File: config.mk
export PLATFORM = ihp-sg13g2
export DESIGN_NAME = commit_storebuffer
export DESIGN_NICKNAME = d
export VERILOG_FILES = /design/src/rtl/commit_storebuffer.sv
export SDC_FILE = /design/constraint.sdc
export NUM_CORES = 1
export LEC_CHECK = 0
export ABC_AREA = 1
export BUFFER_PORTS_ARGS = -buffer_cell sg13g2_buf_2
export CAP_MARGIN = 20
export CORE_MARGIN = 30
export CORE_UTILIZATION = 60
export DETAILED_ROUTE_END_ITERATION = 10
export GPL_ROUTABILITY_DRIVEN = 0
export PLACE_DENSITY = 0.87
export SYNTH_ARGS = -nofsm -noshare
export SYNTH_HDL_FRONTEND = slang
export SYNTH_SLANG_ARGS = --single-unit
File: constraint.sdc
create_clock -name clk -period 1.95 [get_ports clk]
set_clock_uncertainty 0.15 [all_clocks]
set_input_delay 0.195 -clock clk [delete_from_list [all_inputs] [get_ports clk]]
set_output_delay 0.195 -clock clk [all_outputs]
set_load 0.005 [all_outputs]
File: src/rtl/commit_storebuffer.sv
// commit_storebuffer
//   Data side of the store-buffer credit scheme. Stores are written at allocation,
//   marked committed in program order at retirement, and drained in order to the
//   data-cache write port through a valid/ready handshake. A pipeline flush
//   (snoop_hit or bco_valid) discards every uncommitted entry. Committed entries
//   survive a flush and keep draining.
//
//   Ports
//     clk, resetn                      clock, synchronous active-low reset
//     snoop_hit, bco_valid             flush requests
//     en_alloc, en_alloc_store         allocation strobe (write = both)
//     alloc_addr/data/strb             store payload
//     alloc_ready                      buffer not full
//     en_commit, en_commit_store       retirement strobe (commit = both)
//     drain_valid/addr/data/strb       oldest committed entry
//     drain_ready                      cache accepts the head entry
//     sb_empty, sb_count               occupancy status
module commit_storebuffer #(
  parameter int DEPTH = 8,
  parameter int AW    = 32,
  parameter int DW    = 32
) (
  input  logic                     clk,
  input  logic                     resetn,
  input  logic                     snoop_hit,
  input  logic                     bco_valid,
  input  logic                     en_alloc,
  input  logic                     en_alloc_store,
  input  logic [AW-1:0]            alloc_addr,
  input  logic [DW-1:0]            alloc_data,
  input  logic [DW/8-1:0]          alloc_strb,
  output logic                     alloc_ready,
  input  logic                     en_commit,
  input  logic                     en_commit_store,
  output logic                     drain_valid,
  output logic [AW-1:0]            drain_addr,
  output logic [DW-1:0]            drain_data,
  output logic [DW/8-1:0]          drain_strb,
  input  logic                     drain_ready,
  output logic                     sb_empty,
  output logic [$clog2(DEPTH):0]   sb_count
);

  localparam int IW = $clog2(DEPTH);
  localparam int PW = IW + 1;
  localparam logic [PW-1:0] DEPTH_P = PW'(DEPTH);

  // Pointers carry one extra wrap bit so full and empty are distinguishable.
  // [head, cmt) is committed, [cmt, tail) is uncommitted.
  logic [PW-1:0] head_q, head_d;
  logic [PW-1:0] cmt_q,  cmt_d;
  logic [PW-1:0] tail_q, tail_d;

  // Entry storage is never reset; pointers alone define validity.
  logic [AW-1:0]   addr_mem [DEPTH];
  logic [DW-1:0]   data_mem [DEPTH];
  logic [DW/8-1:0] strb_mem [DEPTH];

  logic [PW-1:0] occ;
  logic          full;
  logic          flush;
  logic          do_write;
  logic          do_commit;
  logic          do_drain;

  assign occ       = tail_q - head_q;
  assign full      = (occ == DEPTH_P);
  assign flush     = snoop_hit | bco_valid;
  // A write in a flush cycle would land in the uncommitted region being discarded.
  assign do_write  = en_alloc & en_alloc_store & ~full & ~flush;
  assign do_commit = en_commit & en_commit_store & (cmt_q != tail_q);
  assign do_drain  = drain_valid & drain_ready;

  always_comb begin
    head_d = head_q + {{(PW-1){1'b0}}, do_drain};
    cmt_d  = cmt_q  + {{(PW-1){1'b0}}, do_commit};
    // Flush trims the tail back to the commit boundary, including a same-cycle commit.
    if (flush) begin
      tail_d = cmt_d;
    end else begin
      tail_d = tail_q + {{(PW-1){1'b0}}, do_write};
    end
  end

  always_ff @(posedge clk) begin
    if (!resetn) begin
      head_q <= '0;
      cmt_q  <= '0;
      tail_q <= '0;
    end else begin
      head_q <= head_d;
      cmt_q  <= cmt_d;
      tail_q <= tail_d;
    end
  end

  always_ff @(posedge clk) begin
    if (do_write) begin
      addr_mem[tail_q[IW-1:0]] <= alloc_addr;
      data_mem[tail_q[IW-1:0]] <= alloc_data;
      strb_mem[tail_q[IW-1:0]] <= alloc_strb;
    end
  end

  assign alloc_ready = ~full;
  assign drain_valid = (head_q != cmt_q);
  assign drain_addr  = addr_mem[head_q[IW-1:0]];
  assign drain_data  = data_mem[head_q[IW-1:0]];
  assign drain_strb  = strb_mem[head_q[IW-1:0]];
  assign sb_empty    = (head_q == tail_q);
  assign sb_count    = occ;

endmodule

# --- Word-level counts from Yosys, hierarchy flattened ---
# Memory sizes are Yosys's and may differ from the RTL's. A register that Yosys moved wholly into a read port is not among the register bits.
# Index checks and enable logic that the tools add are counted.
# W data, S select, Z words.
word_totals:
  reg_bits: 12
  ramBits: 544
  input_bits: 77
  output_inout_bits: 75
  word_cells: 29
  mem_count: 3
memory_table:
  columns: ["name", "depth", "word_bits", "read_ports", "rd_clocked_by_memory_dff", "wr", "line", "text"]
  rows:
  - ["addr_mem", 8, 32, 1, 1, 1, "55", "logic [AW-1:0] addr_mem [DEPTH];"]
  - ["data_mem", 8, 32, 1, 1, 1, "56", "logic [DW-1:0] data_mem [DEPTH];"]
  - ["strb_mem", 8, 4, 1, 1, 1, "57", "logic [DW/8-1:0] strb_mem [DEPTH];"]
op_classes:
  addsub: 4
  eq_ne: 4
  mux: 6
  n_bitwise: 9
op_table:
  columns: ["op", "n"]
  rows:
  - ["$add A4 B1 Y4", 3]
  - ["$mux W3", 3]
  - ["$ne A4 B4 Y1", 2]
  - ["$and A1 B1 Y1", 6]
  - ["$eq A4 B4 Y1", 1]
  - ["$eq A4 B4 Y1 const B", 1]
  - ["$mux W4", 1]
  - ["$sub A4 B4 Y4", 1]
  - ["$mux W1", 2]
  - ["$not A1 Y1", 2]
  - ["$or A1 B1 Y1", 1]

# --- Depth between registers and ports, before layout ---
# Gate-level depths: netlist of the first run.
depth:
  depth_word: 7
  mapped_depth: 17
  mapped_depth_nobuf: 12

# --- Least setup slack after synthesis of the first run ---
# OpenSTA, ideal clock, no wires.
synth_path:
  kind: "reg2reg"
  start: "reg tail_q[1]"
  end: "mem addr_mem[1][0]"
  setup_ns: 0.127
  arrival_ns: 1.312
  setup_slack_ns: 0.361
  path_stages_with_launch: 18
  synth_period_minus_slack_ns: 1.589
  path_cell_list: "dfrbpq_1 -> buf_8 -> inv_8 -> nand2_2 -> a21oi_2 -> nand2_2 -> nand2_1 -> nand2_2 -> nand3_1 -> buf_4 -> nand3_1 -> buf_4 -> inv_2 -> nand3_1 -> buf_8 -> buf_16 -> buf_8 -> o21ai_1"
synth_between:
  elab_chain_cells: 7
synth_rtl:
  columns: ["element", "line", "text"]
  rows:
  - ["start: declaration", "52", "logic [PW-1:0] tail_q, tail_d;"]
  - ["start signal: assignment", "93", "tail_q <= tail_d;"]
  - ["$sub A4 B4 Y4", "66", "assign occ = tail_q - head_q;"]
  - ["$eq A4 B4 Y1", "67", "assign full = (occ == DEPTH_P);"]
  - ["$not A1 Y1", null, null]
  - ["via alloc_ready", "32", "output logic alloc_ready,"]
  - ["$and A1 B1 Y1 (2 in series)", "70", "assign do_write = en_alloc & en_alloc_store & ~full & ~flush;"]
  - ["$mux W1", "98", "if (do_write) begin"]
  - ["$mux W1 (not written as such)", "99", "addr_mem[tail_q[IW-1:0]] <= alloc_addr;"]
  - ["end: declaration", "55", null]
# The timed path passes the listed nets, and every way through them passes these cells.

# --- Worst setup path after layout of the first run ---
layout_path:
  start: "in en_commit"
  end: "reg tail_q[3]"
layout_between:
  elab_chain_cells: 4
layout_rtl:
  columns: ["element", "line", "text"]
  rows:
  - ["start: declaration", "33", "input logic en_commit,"]
  - ["$and A1 B1 Y1 (2 in series)", "71", "assign do_commit = en_commit & en_commit_store & (cmt_q != tail_q);"]
  - ["$add A4 B1 Y4", "76", "cmt_d = cmt_q + {{(PW-1){1'b0}}, do_commit};"]
  - ["$mux W4", "78", "if (flush) begin"]
# No other way between the ends.
# A chain may end at the register's enable or synchronous reset.

==> impl_metrics.csv, run 1 <==
group,metric,value,unit
run_status,outcome,"finished with violations",
run_status,failed_checks,"max-fanout violations",
critical_path,endpoint_kind,"flop",
cts,path_clk_slew,0.02,ns
yosys,ys_top_cells_by_count,"o21ai_1 (954), nand2_1 (558), dfrbpq_1 (556)",
timing,worstMarginPinSlew,0.279,ns
critical_path,start_kind,"primary input",
route,vias,23839,
cts,htreeDepth,4,
cts,cts_made_buffers,87,
die,nWellTaps,0,
yosys,ys_ff_latch,556,
timing,slew_viol_final,0,
final_layout,drive_above_1_share,0.133,
critical_path,crit_path_end,"tail_q[3]$_SDFF_PN0_",
critical_path,cp_max_fo,3,
critical_path,worstReg2RegStart,"tail_q[1]$_SDFF_PN0_",
timing,setup_ws,0.0495,ns
placed_design,port_buffers,151,
placed_design,placed_cells,3794,
timing,drv_fanout,1,
cts,clkSinkCount,556,
timing,setup_viol,0,
power_and_ir_drop,p_per_area,515,nW/um^2
yosys,synth_cell_types,29,
placed_design,pre_cts_ws,-0.0559,ns
route,drt_iter0_drc,1682,
yosys,synth_flop_cell,"dfrbpq_1",
critical_path,rr_endpoint,"data_mem[6][2]$_DFFE_PP_",
power_and_ir_drop,power_leakage,1.74,uW
critical_path,cp.arrival,1.94,ns
run,max_cap_violations,0,
timing,finalSetupTns,0,ns
final_layout,syn2layout_area_growth,26.6,%
route,drc,0,
route,vias_per_cell,6.00,
global_routing,grt_pass1_vias,23017,
die,initial_core_util,0.603,
die,io_pins,152,
yosys,ys_seq_area_frac,0.562,
die,fp.dieW,344,um
timing,rsz0062_at_grt,"true",
yosys,synth_area,48500,um^2
final_layout,final_cells,3974,
critical_path,cp.required,1.99,ns
final_layout,multiInputGateArea,17000,um^2
yosys,yosysMostFrequentCell,"o21ai_1",
global_routing,grt_pass1_wl,159000,um
global_routing,grt.overflow.total,0,
final_layout,nNetsFinal,4042,
timing,finalHoldViolCount,0,
final_layout,seq_area,27200,um^2
global_routing,antenna_found_initial,0,
route,routedWlPerCell,26.6,um
die,fp.dieH,344,um
yosys,synth_area_leaders,"dfrbpq_1 (56%), o21ai_1 (18%), nand2_1 (8.4%)",
timing,relSlewSlack,0.889,
power_and_ir_drop,ir_drop,15.5,mV
critical_path,worstSetupStartpoint,"en_commit",
final_layout,n_fill_cell,2963,
worst_hold_path,hold_class,"in -> reg",
cts,clk_latency,0.33,ns
route,dr.pass1.iters,5,
timing,fin_crit_sh,0.975,
route,ant_nets,0,
timing,fmax,0.526,GHz
timing,layout_min_cycle_time,1.90,ns
die,rows,75,
yosys,yosys.area.top_type,"dfrbpq_1",
die,fp.coreArea,80400,um^2
global_routing,grt_max_degree,17,
global_routing,track_usage,0.112,
cts,cts-root-buf,"buf_16",
critical_path,r2r_cells,15,
critical_path,r2r_setup_slack,0.11,ns
cts,tritoncts,"built",
route,routed_wl,106000,um
placed_design,dp_hpwl,72000,um
critical_path,path_class,"in -> reg",
cts,ctsLongestPathBuffers,3,
yosys,ys_warn_count,1,
yosys,synth_top_area_frac,0.562,
yosys,synthCells,2931,
die,dieArea,118000,um^2
final_layout,antennaDiodeCount,0,
power_and_ir_drop,p_total,31600,uW
yosys,syn_avg_cell_area,16.5,um^2
[power by group]
group          internal, uW  switching (uW)
clock network          7220            3540
logic                  1460            1920
registers             17000             459
total                 25700            5920
[worst min path at each step]
stage	start	end	slack [ns]	cells after the start
2_1_floorplan	addr_mem[1][10]$_DFFE_PP_	addr_mem[1][10]$_DFFE_PP_	0.12	2
3_3_place_gp	strb_mem[1][3]$_DFFE_PP_	strb_mem[1][3]$_DFFE_PP_	0.13	2
3_5_place_dp	strb_mem[0][2]$_DFFE_PP_	strb_mem[0][2]$_DFFE_PP_	0.13	2
4_1_cts	en_commit_store	cmt_q[0]$_SDFF_PN0_	0.02	5
5_1_grt	en_commit_store	cmt_q[0]$_SDFF_PN0_	0.09	5
6_report	en_alloc	tail_q[0]$_SDFF_PN0_	0.12	6
[critical path: stages]
cell and delay (ns):
dlygate4sd3_1 0.35, buf_2 0.08, nand2_1 0.06, dlygate4sd3_1 0.39
nor3_1 0.22, nand2_1 0.14, nor2b_1 0.14, xor2_1 0.17
a21oi_1 0.10, nor2_1 0.09
[cell families after synthesis]
group | synth area share
simple gates | 0.114
buf+inv | 0.0886
mux | 0.0255
compound gates | 0.205
other cells | 0.000150
flops | 0.562
xor+xnor | 0.00449
[final cells by class]
class / instances / area share
tie cells: 556 / 0.0658
clock inverters: 1 / 0.000177
flip-flops and latches: 556 / 0.444
multi-input cells: 1926 / 0.277
clock buffers: 97 / 0.0717
repair buffers: 623 / 0.122
inverters: 215 / 0.0194
[repair_timing]
item,in CTS,in global routing
cloned,0,0
endpoints found under the setup margin,72,322
setup buffers,0,7
endpoints found under the hold margin,240,0
hold buffers,75,0
gates resized for setup,115,130
pin swaps,4,15
[metal layers]
layer	track usage	up-vias	wire length, um
Metal4	0.00506	4	6900
Metal3	0.164	1128	42400
Metal5	0	-	9
Metal1	-	11731	-
Metal2	0.292	10976	56400
[state kept, by name (all words and copies together), names as in the netlist]
register,flops
tail_q,4
strb_mem,32
data_mem,256
cmt_q,4
head_q,4
addr_mem,256
[metrics by stage]
stage                     hold WS [ns]  area, um^2  utilization
after floorplan                  0.117       52500            -
after global placement           0.126       54600        0.679
after detailed placement         0.130       54600        0.679
after CTS                       0.0234       60700        0.754
after global routing            0.0893       61400        0.763
final                            0.125       61400        0.763
[layout by cell type (no fill, tap or decap), types with 2 or more instances in the layout]
cell	n
buf_16	102
dfrbpq_1	551
a21oi_2	9
buf_1	151
xnor2_1	8
mux2_1	66
dfrbpq_2	5
nand4_1	2
mux2_2	2
nand2_1	558
nor2_2	3
xor2_1	7
a21oi_1	134
o21ai_1	954
and2_1	4
inv_2	5
nor3_1	9
nand3_1	9
buf_4	57
nor2_1	149
buf_8	75
tiehi	556
buf_2	260
dlygate4sd3_1	75
nand2_2	5
nor2b_1	2
inv_1	209
Note: power is estimated with default switching activity, not from simulation.
==> run 2: changes to the inputs <==
--- a/config.mk
+++ b/config.mk
@@ -7,12 +7,13 @@
 export LEC_CHECK = 0
 export ABC_AREA = 1
 export BUFFER_PORTS_ARGS = -buffer_cell sg13g2_buf_2
-export CAP_MARGIN = 20
+export CAP_MARGIN = 5
 export CORE_MARGIN = 30
 export CORE_UTILIZATION = 60
 export DETAILED_ROUTE_END_ITERATION = 10
 export GPL_ROUTABILITY_DRIVEN = 0
-export PLACE_DENSITY = 0.87
+export PLACE_DENSITY = 0.82
+export SLEW_MARGIN = 20
 export SYNTH_ARGS = -nofsm -noshare
 export SYNTH_HDL_FRONTEND = slang
 export SYNTH_SLANG_ARGS = --single-unit
==> run 2 against run 1 <==
Against the previous run:
- maximum frequency fell by 0.60%
- total power fell by 0.40%
- critical path depth rose by 3
- wire length fell by 5.6%
- the run still ends with max-fanout violations unresolved
- highest routed layer unchanged
- register-to-register slack got worse by 0.07 ns
- cell area fell by 0.54%
- sequential share of layout area rose by 0.24 points
- largest power group unchanged
- non-clock buffer count rose by 13
- sequential power barely moved
- first-iteration DRC count fell by 13%
==> impl_metrics.csv, run 2 (synthesized netlist as in run 1, its figures left out) <==
group,metric,value,unit
run_status,outcome,"finished with violations",
run_status,failed_checks,"max-fanout violations",
die,fp.dieW,344,um
timing,finalSetupTns,0,ns
power_and_ir_drop,power_leakage,1.70,uW
final_layout,drive_above_1_share,0.128,
route,vias_per_cell,5.86,
critical_path,endpoint_kind,"flop",
final_layout,antennaDiodeCount,0,
cts,path_clk_slew,0.02,ns
route,routedWlPerCell,25.0,um
die,io_pins,152,
cts,ctsLongestPathBuffers,3,
placed_design,dp_hpwl,72700,um
critical_path,start_kind,"flop",
global_routing,grt_pass1_vias,22556,
final_layout,syn2layout_area_growth,25.9,%
timing,fin_crit_sh,0.980,
critical_path,worstReg2RegStart,"head_q[2]$_SDFF_PN0_",
power_and_ir_drop,p_total,31500,uW
timing,fmax,0.523,GHz
die,dieArea,118000,um^2
global_routing,track_usage,0.107,
timing,relSlewSlack,0.892,
worst_hold_path,hold_class,"in -> reg",
critical_path,worstSetupStartpoint,"head_q[2]$_SDFF_PN0_",
power_and_ir_drop,p_per_area,516,nW/um^2
placed_design,port_buffers,151,
final_layout,final_cells,3987,
critical_path,r2r_setup_slack,0.04,ns
critical_path,crit_cells,13,
route,ant_nets,0,
cts,htreeDepth,4,
critical_path,path_class,"reg -> reg",
placed_design,placed_cells,3800,
route,vias,23376,
final_layout,nNetsFinal,4055,
global_routing,antenna_found_initial,1,
final_layout,final_common_cell,"o21ai_1",
timing,layout_min_cycle_time,1.91,ns
critical_path,cp.arrival,1.95,ns
cts,clkSinkCount,556,
critical_path,rr_endpoint,"addr_mem[1][8]$_DFFE_PP_",
route,dr.pass1.iters,5,
cts,cts-root-buf,"buf_16",
cts,tritoncts,"built",
die,rows,75,
critical_path,cpLargestDelayFamily,"simple AND/OR/NAND/NOR gates",
die,nWellTaps,0,
cts,cts_made_buffers,87,
timing,slew_viol_final,0,
die,fp.coreArea,80400,um^2
route,drt_iter0_drc,1455,
timing,drv_fanout,1,
timing,finalHoldViolCount,0,
critical_path,crit_path_end,"addr_mem[1][8]$_DFFE_PP_",
route,routed_wl,99800,um
power_and_ir_drop,ir_drop,8.22,mV
die,fp.dieH,344,um
global_routing,grt_pass1_wl,154000,um
global_routing,grt.overflow.total,0,
timing,rsz0062_at_grt,"true",
critical_path,cp_slowest_cell,"nand3_1",
timing,setup_viol,0,
critical_path,max_stage_delay,0.20,ns
timing,worstMarginPinSlew,0.271,ns
critical_path,path_cells,"buf_4 > nand2_1 > nand2_1 > nor2_2 > nand3_1 > nand3_1 > inv_2 > nand3_1 > buf_8 > buf_4 > buf_1 > nand2_1 > o21ai_1",
worst_hold_path,min-delay-start,"en_commit",
critical_path,r2r_cells,13,
run,max_cap_violations,0,
global_routing,grt_max_degree,17,
timing,whs,0.0555,ns
critical_path,cp_max_fo,8,
die,initial_core_util,0.603,
critical_path,cp.required,1.99,ns
cts,clk_latency,0.32,ns
final_layout,final_cell_mix,"o21ai_1 (954), nand2_1 (557), tiehi (556)",
critical_path,worst-path-buf-inv,5,
route,drc,0,
## run 2: report_power, final
| part | switching, uW | internal [uW] |
|---|---|---|
| Sequential | 446 | 17000 |
| Clock | 3490 | 7220 |
| Combinational | 1850 | 1470 |
## run 2: timing repair
item / 4_1_cts / 5_1_grt
endpoints found under the setup margin: 72 / 442
resized for setup: 80 / 111
hold buffers: 73 / 0
setup buffers: 4 / 14
hold endpoints to repair: 125 / 0
pin swaps: 3 / 6
## run 2: how the worst min path moves through the flow
stage / end / depth (start not counted)
floorplan: addr_mem[1][10]$_DFFE_PP_ / 2
global placement: strb_mem[2][3]$_DFFE_PP_ / 2
detailed placement: data_mem[0][8]$_DFFE_PP_ / 2
CTS: cmt_q[2]$_SDFF_PN0_ / 5
global route: cmt_q[1]$_SDFF_PN0_ / 5
finish: cmt_q[2]$_SDFF_PN0_ / 5
## run 2: layer usage
layer   share of wire  up-vias  global-route usage  wire, um
Metal5        0.00014        -                   0        14
Metal4          0.055        8             0.00291      5500
Metal3           0.38      882               0.148     38200
Metal2           0.56    10747               0.292     56100
Metal1              -    11739                   -         -
## run 2: metrics by stage
stage	util	setup slack, ns	cell area [um^2]
2_1_floorplan	-	0.361	52500
3_3_place_gp	0.679	0.109	54600
3_5_place_dp	0.679	-0.0406	54600
4_1_cts	0.752	0.000149	60500
5_1_grt	0.759	-0.0428	61000
6_report	0.759	0.0381	61000
## run 2: layout make-up
class	instances	area, um^2
sequential	556	27200
fill	3259	19400
multi-input combinational	1926	17000
timing repair buffer	636	7190
clock buffer	97	4400
tie	556	4040
inverter	215	1200
clock inverter	1	10.9
## run 2: tightest hold or removal path, cell delays in order
cell     delay (ns)
buf_2          0.06
nand2_1        0.04
nor3_1         0.06
a21oi_1        0.08
nor3_1         0.05
==> run 3: changes to the inputs <==
--- a/config.mk
+++ b/config.mk
@@ -5,7 +5,6 @@
 export SDC_FILE = /design/constraint.sdc
 export NUM_CORES = 1
 export LEC_CHECK = 0
-export ABC_AREA = 1
 export BUFFER_PORTS_ARGS = -buffer_cell sg13g2_buf_2
 export CAP_MARGIN = 5
 export CORE_MARGIN = 30
@@ -13,7 +12,7 @@
 export DETAILED_ROUTE_END_ITERATION = 10
 export GPL_ROUTABILITY_DRIVEN = 0
 export PLACE_DENSITY = 0.82
-export SLEW_MARGIN = 20
+export SLEW_MARGIN = 10
 export SYNTH_ARGS = -nofsm -noshare
 export SYNTH_HDL_FRONTEND = slang
 export SYNTH_SLANG_ARGS = --single-unit
==> run 3 against run 2 <==
Against the previous run:
- wire length decreased by 16%
- the flow still finishes with violations (max-fanout violations)
- cell area decreased by 4.4%
- non-clock buffer count decreased by 223
- worst hold slack improved by 0.021 ns
- worst setup slack improved by 0.042 ns
- total power decreased by 0.26%
- clock power about the same
- critical path depth decreased by 6
- count of clock-buffer cells in the layout unchanged
- core utilization decreased by 1.9 points
==> impl_metrics.csv, run 3 <==
group,metric,value,unit
critical_path,endpoint_kind,"output pin",
yosys,ys_ff_latch,556,
route,maxUsedRoutingLayer,"Metal4",
global_routing,track_usage,0.0924,
critical_path,path_class,"reg -> out",
yosys,ys_seq_area_frac,0.570,
yosys,synth_flop_cell,"dfrbpq_1",
final_layout,final_cell_mix,"mux2_1 (618), tiehi (556), dfrbpq_1 (555)",
critical_path,cp_slowest_cell,"mux4_1",
die,io_pins,152,
die,fp.coreArea,78800,um^2
timing,finalHoldViolCount,0,
power_and_ir_drop,ir_drop,6.10,mV
timing,fmax,0.535,GHz
cts,htreeDepth,4,
yosys,yosys.area.top_type,"dfrbpq_1",
final_layout,final_common_cell,"mux2_1",
route,wl_metal4,800,um
critical_path,cp.required,1.60,ns
global_routing,grt.overflow.total,0,
critical_path,worst-path-buf-inv,5,
critical_path,cpLargestDelayFamily,"buffers and inverters",
yosys,synth_cell_types,36,
placed_design,placed_area,52300,um^2
final_layout,drive_above_1_share,0.158,
timing,whs,0.0764,ns
worst_hold_path,hold_class,"in -> reg",
timing,relSlewSlack,0.877,
die,dieArea,117000,um^2
yosys,synth_area_leaders,"dfrbpq_1 (57%), mux2_1 (23%), mux4_1 (11%)",
yosys,ys_warn_count,1,
route,vias_per_cell,5.89,
cts,cts-root-buf,"buf_16",
critical_path,cp_max_fo,8,
critical_path,crit_top_cell,"buf_8",
timing,fin_crit_sh,0.959,
placed_design,dp_hpwl,60600,um
critical_path,cp.arrival,1.53,ns
global_routing,grt_max_degree,17,
run,max_cap_violations,0,
power_and_ir_drop,power_leakage,1.79,uW
die,initial_core_util,0.607,
route,drt_iter0_drc,620,
route,drc,0,
die,rows,74,
cts,cts_made_buffers,87,
cts,tritoncts,"built",
timing,drv_fanout,1,
final_layout,n_fill_cell,2862,
critical_path,start_kind,"flop",
critical_path,path_cells,"buf_8 > buf_8 > buf_4 > buf_8 > mux4_1 > mux2_1 > buf_2",
global_routing,grt_pass1_vias,16799,
route,wl_metal3,36900,um
route,vias,14754,
run_status,failed_checks,"max-fanout violations",
route,routed_wl,83800,um
run_status,outcome,"finished with violations",
yosys,synth_top_area_frac,0.570,
final_layout,antennaDiodeCount,0,
cts,clk_latency,0.32,ns
final_layout,nNetsFinal,2572,
route,ant_nets,0,
cts,ctsLongestPathBuffers,3,
route,dr.pass1.iters,5,
critical_path,max_stage_delay,0.27,ns
yosys,ys_top_cells_by_count,"mux2_1 (618), dfrbpq_1 (556), mux4_1 (136)",
die,fp.dieW,342,um
global_routing,grt_pass1_wl,127000,um
timing,worstMarginPinSlew,0.309,ns
die,nWellTaps,0,
final_layout,design_area,58300,um^2
route,wl_metal2,46100,um
final_layout,syn2layout_area_growth,22.0,%
timing,slew_viol_final,0,
route,routedWlPerCell,33.5,um
yosys,synth_area,47800,um^2
timing,rsz0062_at_grt,"true",
yosys,yosysMostFrequentCell,"mux2_1",
yosys,syn_avg_cell_area,29.3,um^2
timing,setup_viol,0,
timing,layout_min_cycle_time,1.87,ns
die,fp.dieH,342,um
power_and_ir_drop,p_per_area,539,nW/um^2
cts,clkSinkCount,556,
global_routing,antenna_found_initial,0,
power_and_ir_drop,p_total,31400,uW
yosys,synthCells,1631,
cts,path_clk_slew,0.03,ns
placed_design,port_buffers,151,
run 3: cell count changes after synthesis, sizes merged, moves of 10 or more:
| cell | previous run | this run |
|---|---|---|
| o21ai | 954 | 8 |
| a21oi | 143 | 4 |
| inv | 215 | 8 |
| nor2 | 152 | 23 |
| buf | 233 | 193 |
| mux2 | 68 | 618 |
| nand2 | 563 | 12 |
| mux4 | 0 | 136 |
| nor4 | 0 | 10 |
run 3: worst reg2reg max path, stage by stage (launching register included):
cell	delay (ns)
dfrbpq_2	0.25
nor2b_2	0.18
o21ai_1	0.11
a221oi_1	0.18
buf_2	0.16
nand2b_1	0.17
buf_8	0.13
buf_1	0.17
mux2_1	0.20
run 3: power breakdown:
part | total (uW) | switching (uW) | internal [uW]
Clock | 10700 | 3460 | 7220
Sequential | 17600 | 454 | 17100
Combinational | 3150 | 1230 | 1920
run 3: cells by family (layout without fill, tap and decap cells):
logic type,after synthesis,in the layout,synth area share
xor+xnor,24,24,0.00728
flops,556,556,0.570
compound gates,16,16,0.00349
other cells,1,556,0.000152
simple gates,79,79,0.0154
buf+inv,201,519,0.0612
mux,754,754,0.343
run 3: cell type report:
| cell class | count | area [um^2] | share of cell area |
|---|---|---|---|
| tie cells | 556 | 4040 | 0.0692 |
| flip-flops and latches | 556 | 27200 | 0.467 |
| multi-input cells | 873 | 17700 | 0.303 |
| clock inverters | 1 | 10.9 | 0.000187 |
| inverters | 8 | 45.4 | 0.000778 |
| repair buffers | 413 | 4930 | 0.0845 |
| clock buffers | 97 | 4400 | 0.0754 |
run 3: what timing repair did:
| action | 4_1_cts | 5_1_grt |
|---|---|---|
| setup endpoints to repair | 165 | 282 |
| setup buffers | 4 | 0 |
| gates resized for setup | 57 | 26 |
| hold buffers | 72 | 0 |
| endpoints found under the hold margin | 551 | 0 |
| pin swaps | 1 | 1 |
run 3: per-stage QoR:
stage          std cells   util  setup TNS [ns]  worst slack, ns
4_1_cts             2504  0.739               0          0.00238
2_1_floorplan       2186      -               0            0.382
5_1_grt             2504  0.740         -0.0627          -0.0424
3_3_place_gp        2330  0.664           -1.43          -0.0776
3_5_place_dp        2330  0.664           -2.16           -0.103
6_report            2504  0.740               0           0.0798
run 3: final timing paths:
kind	startpoint	depth (start not counted)	to	slack [ns]
worst max-delay path	head_q[2]$_SDFF_PN0_	7	drain_data[14]	0.08
worst min-delay path	en_commit_store	5	cmt_q[1]$_SDFF_PN0_	0.08
worst max register to register	head_q[0]$_SDFF_PN0_	8	data_mem[4][23]$_DFFE_PP_	0.12
worst min register to register	addr_mem[2][23]$_DFFE_PP_	1	addr_mem[2][23]$_DFFE_PP_	0.16
run 3: per-layer routing:
| layer | track usage | up-vias |
|---|---|---|
| Metal5 | 0 | - |
| Metal4 | 0.000326 | 0 |
| Metal3 | 0.150 | 125 |
| Metal2 | 0.227 | 6897 |
| Metal1 | - | 7732 |
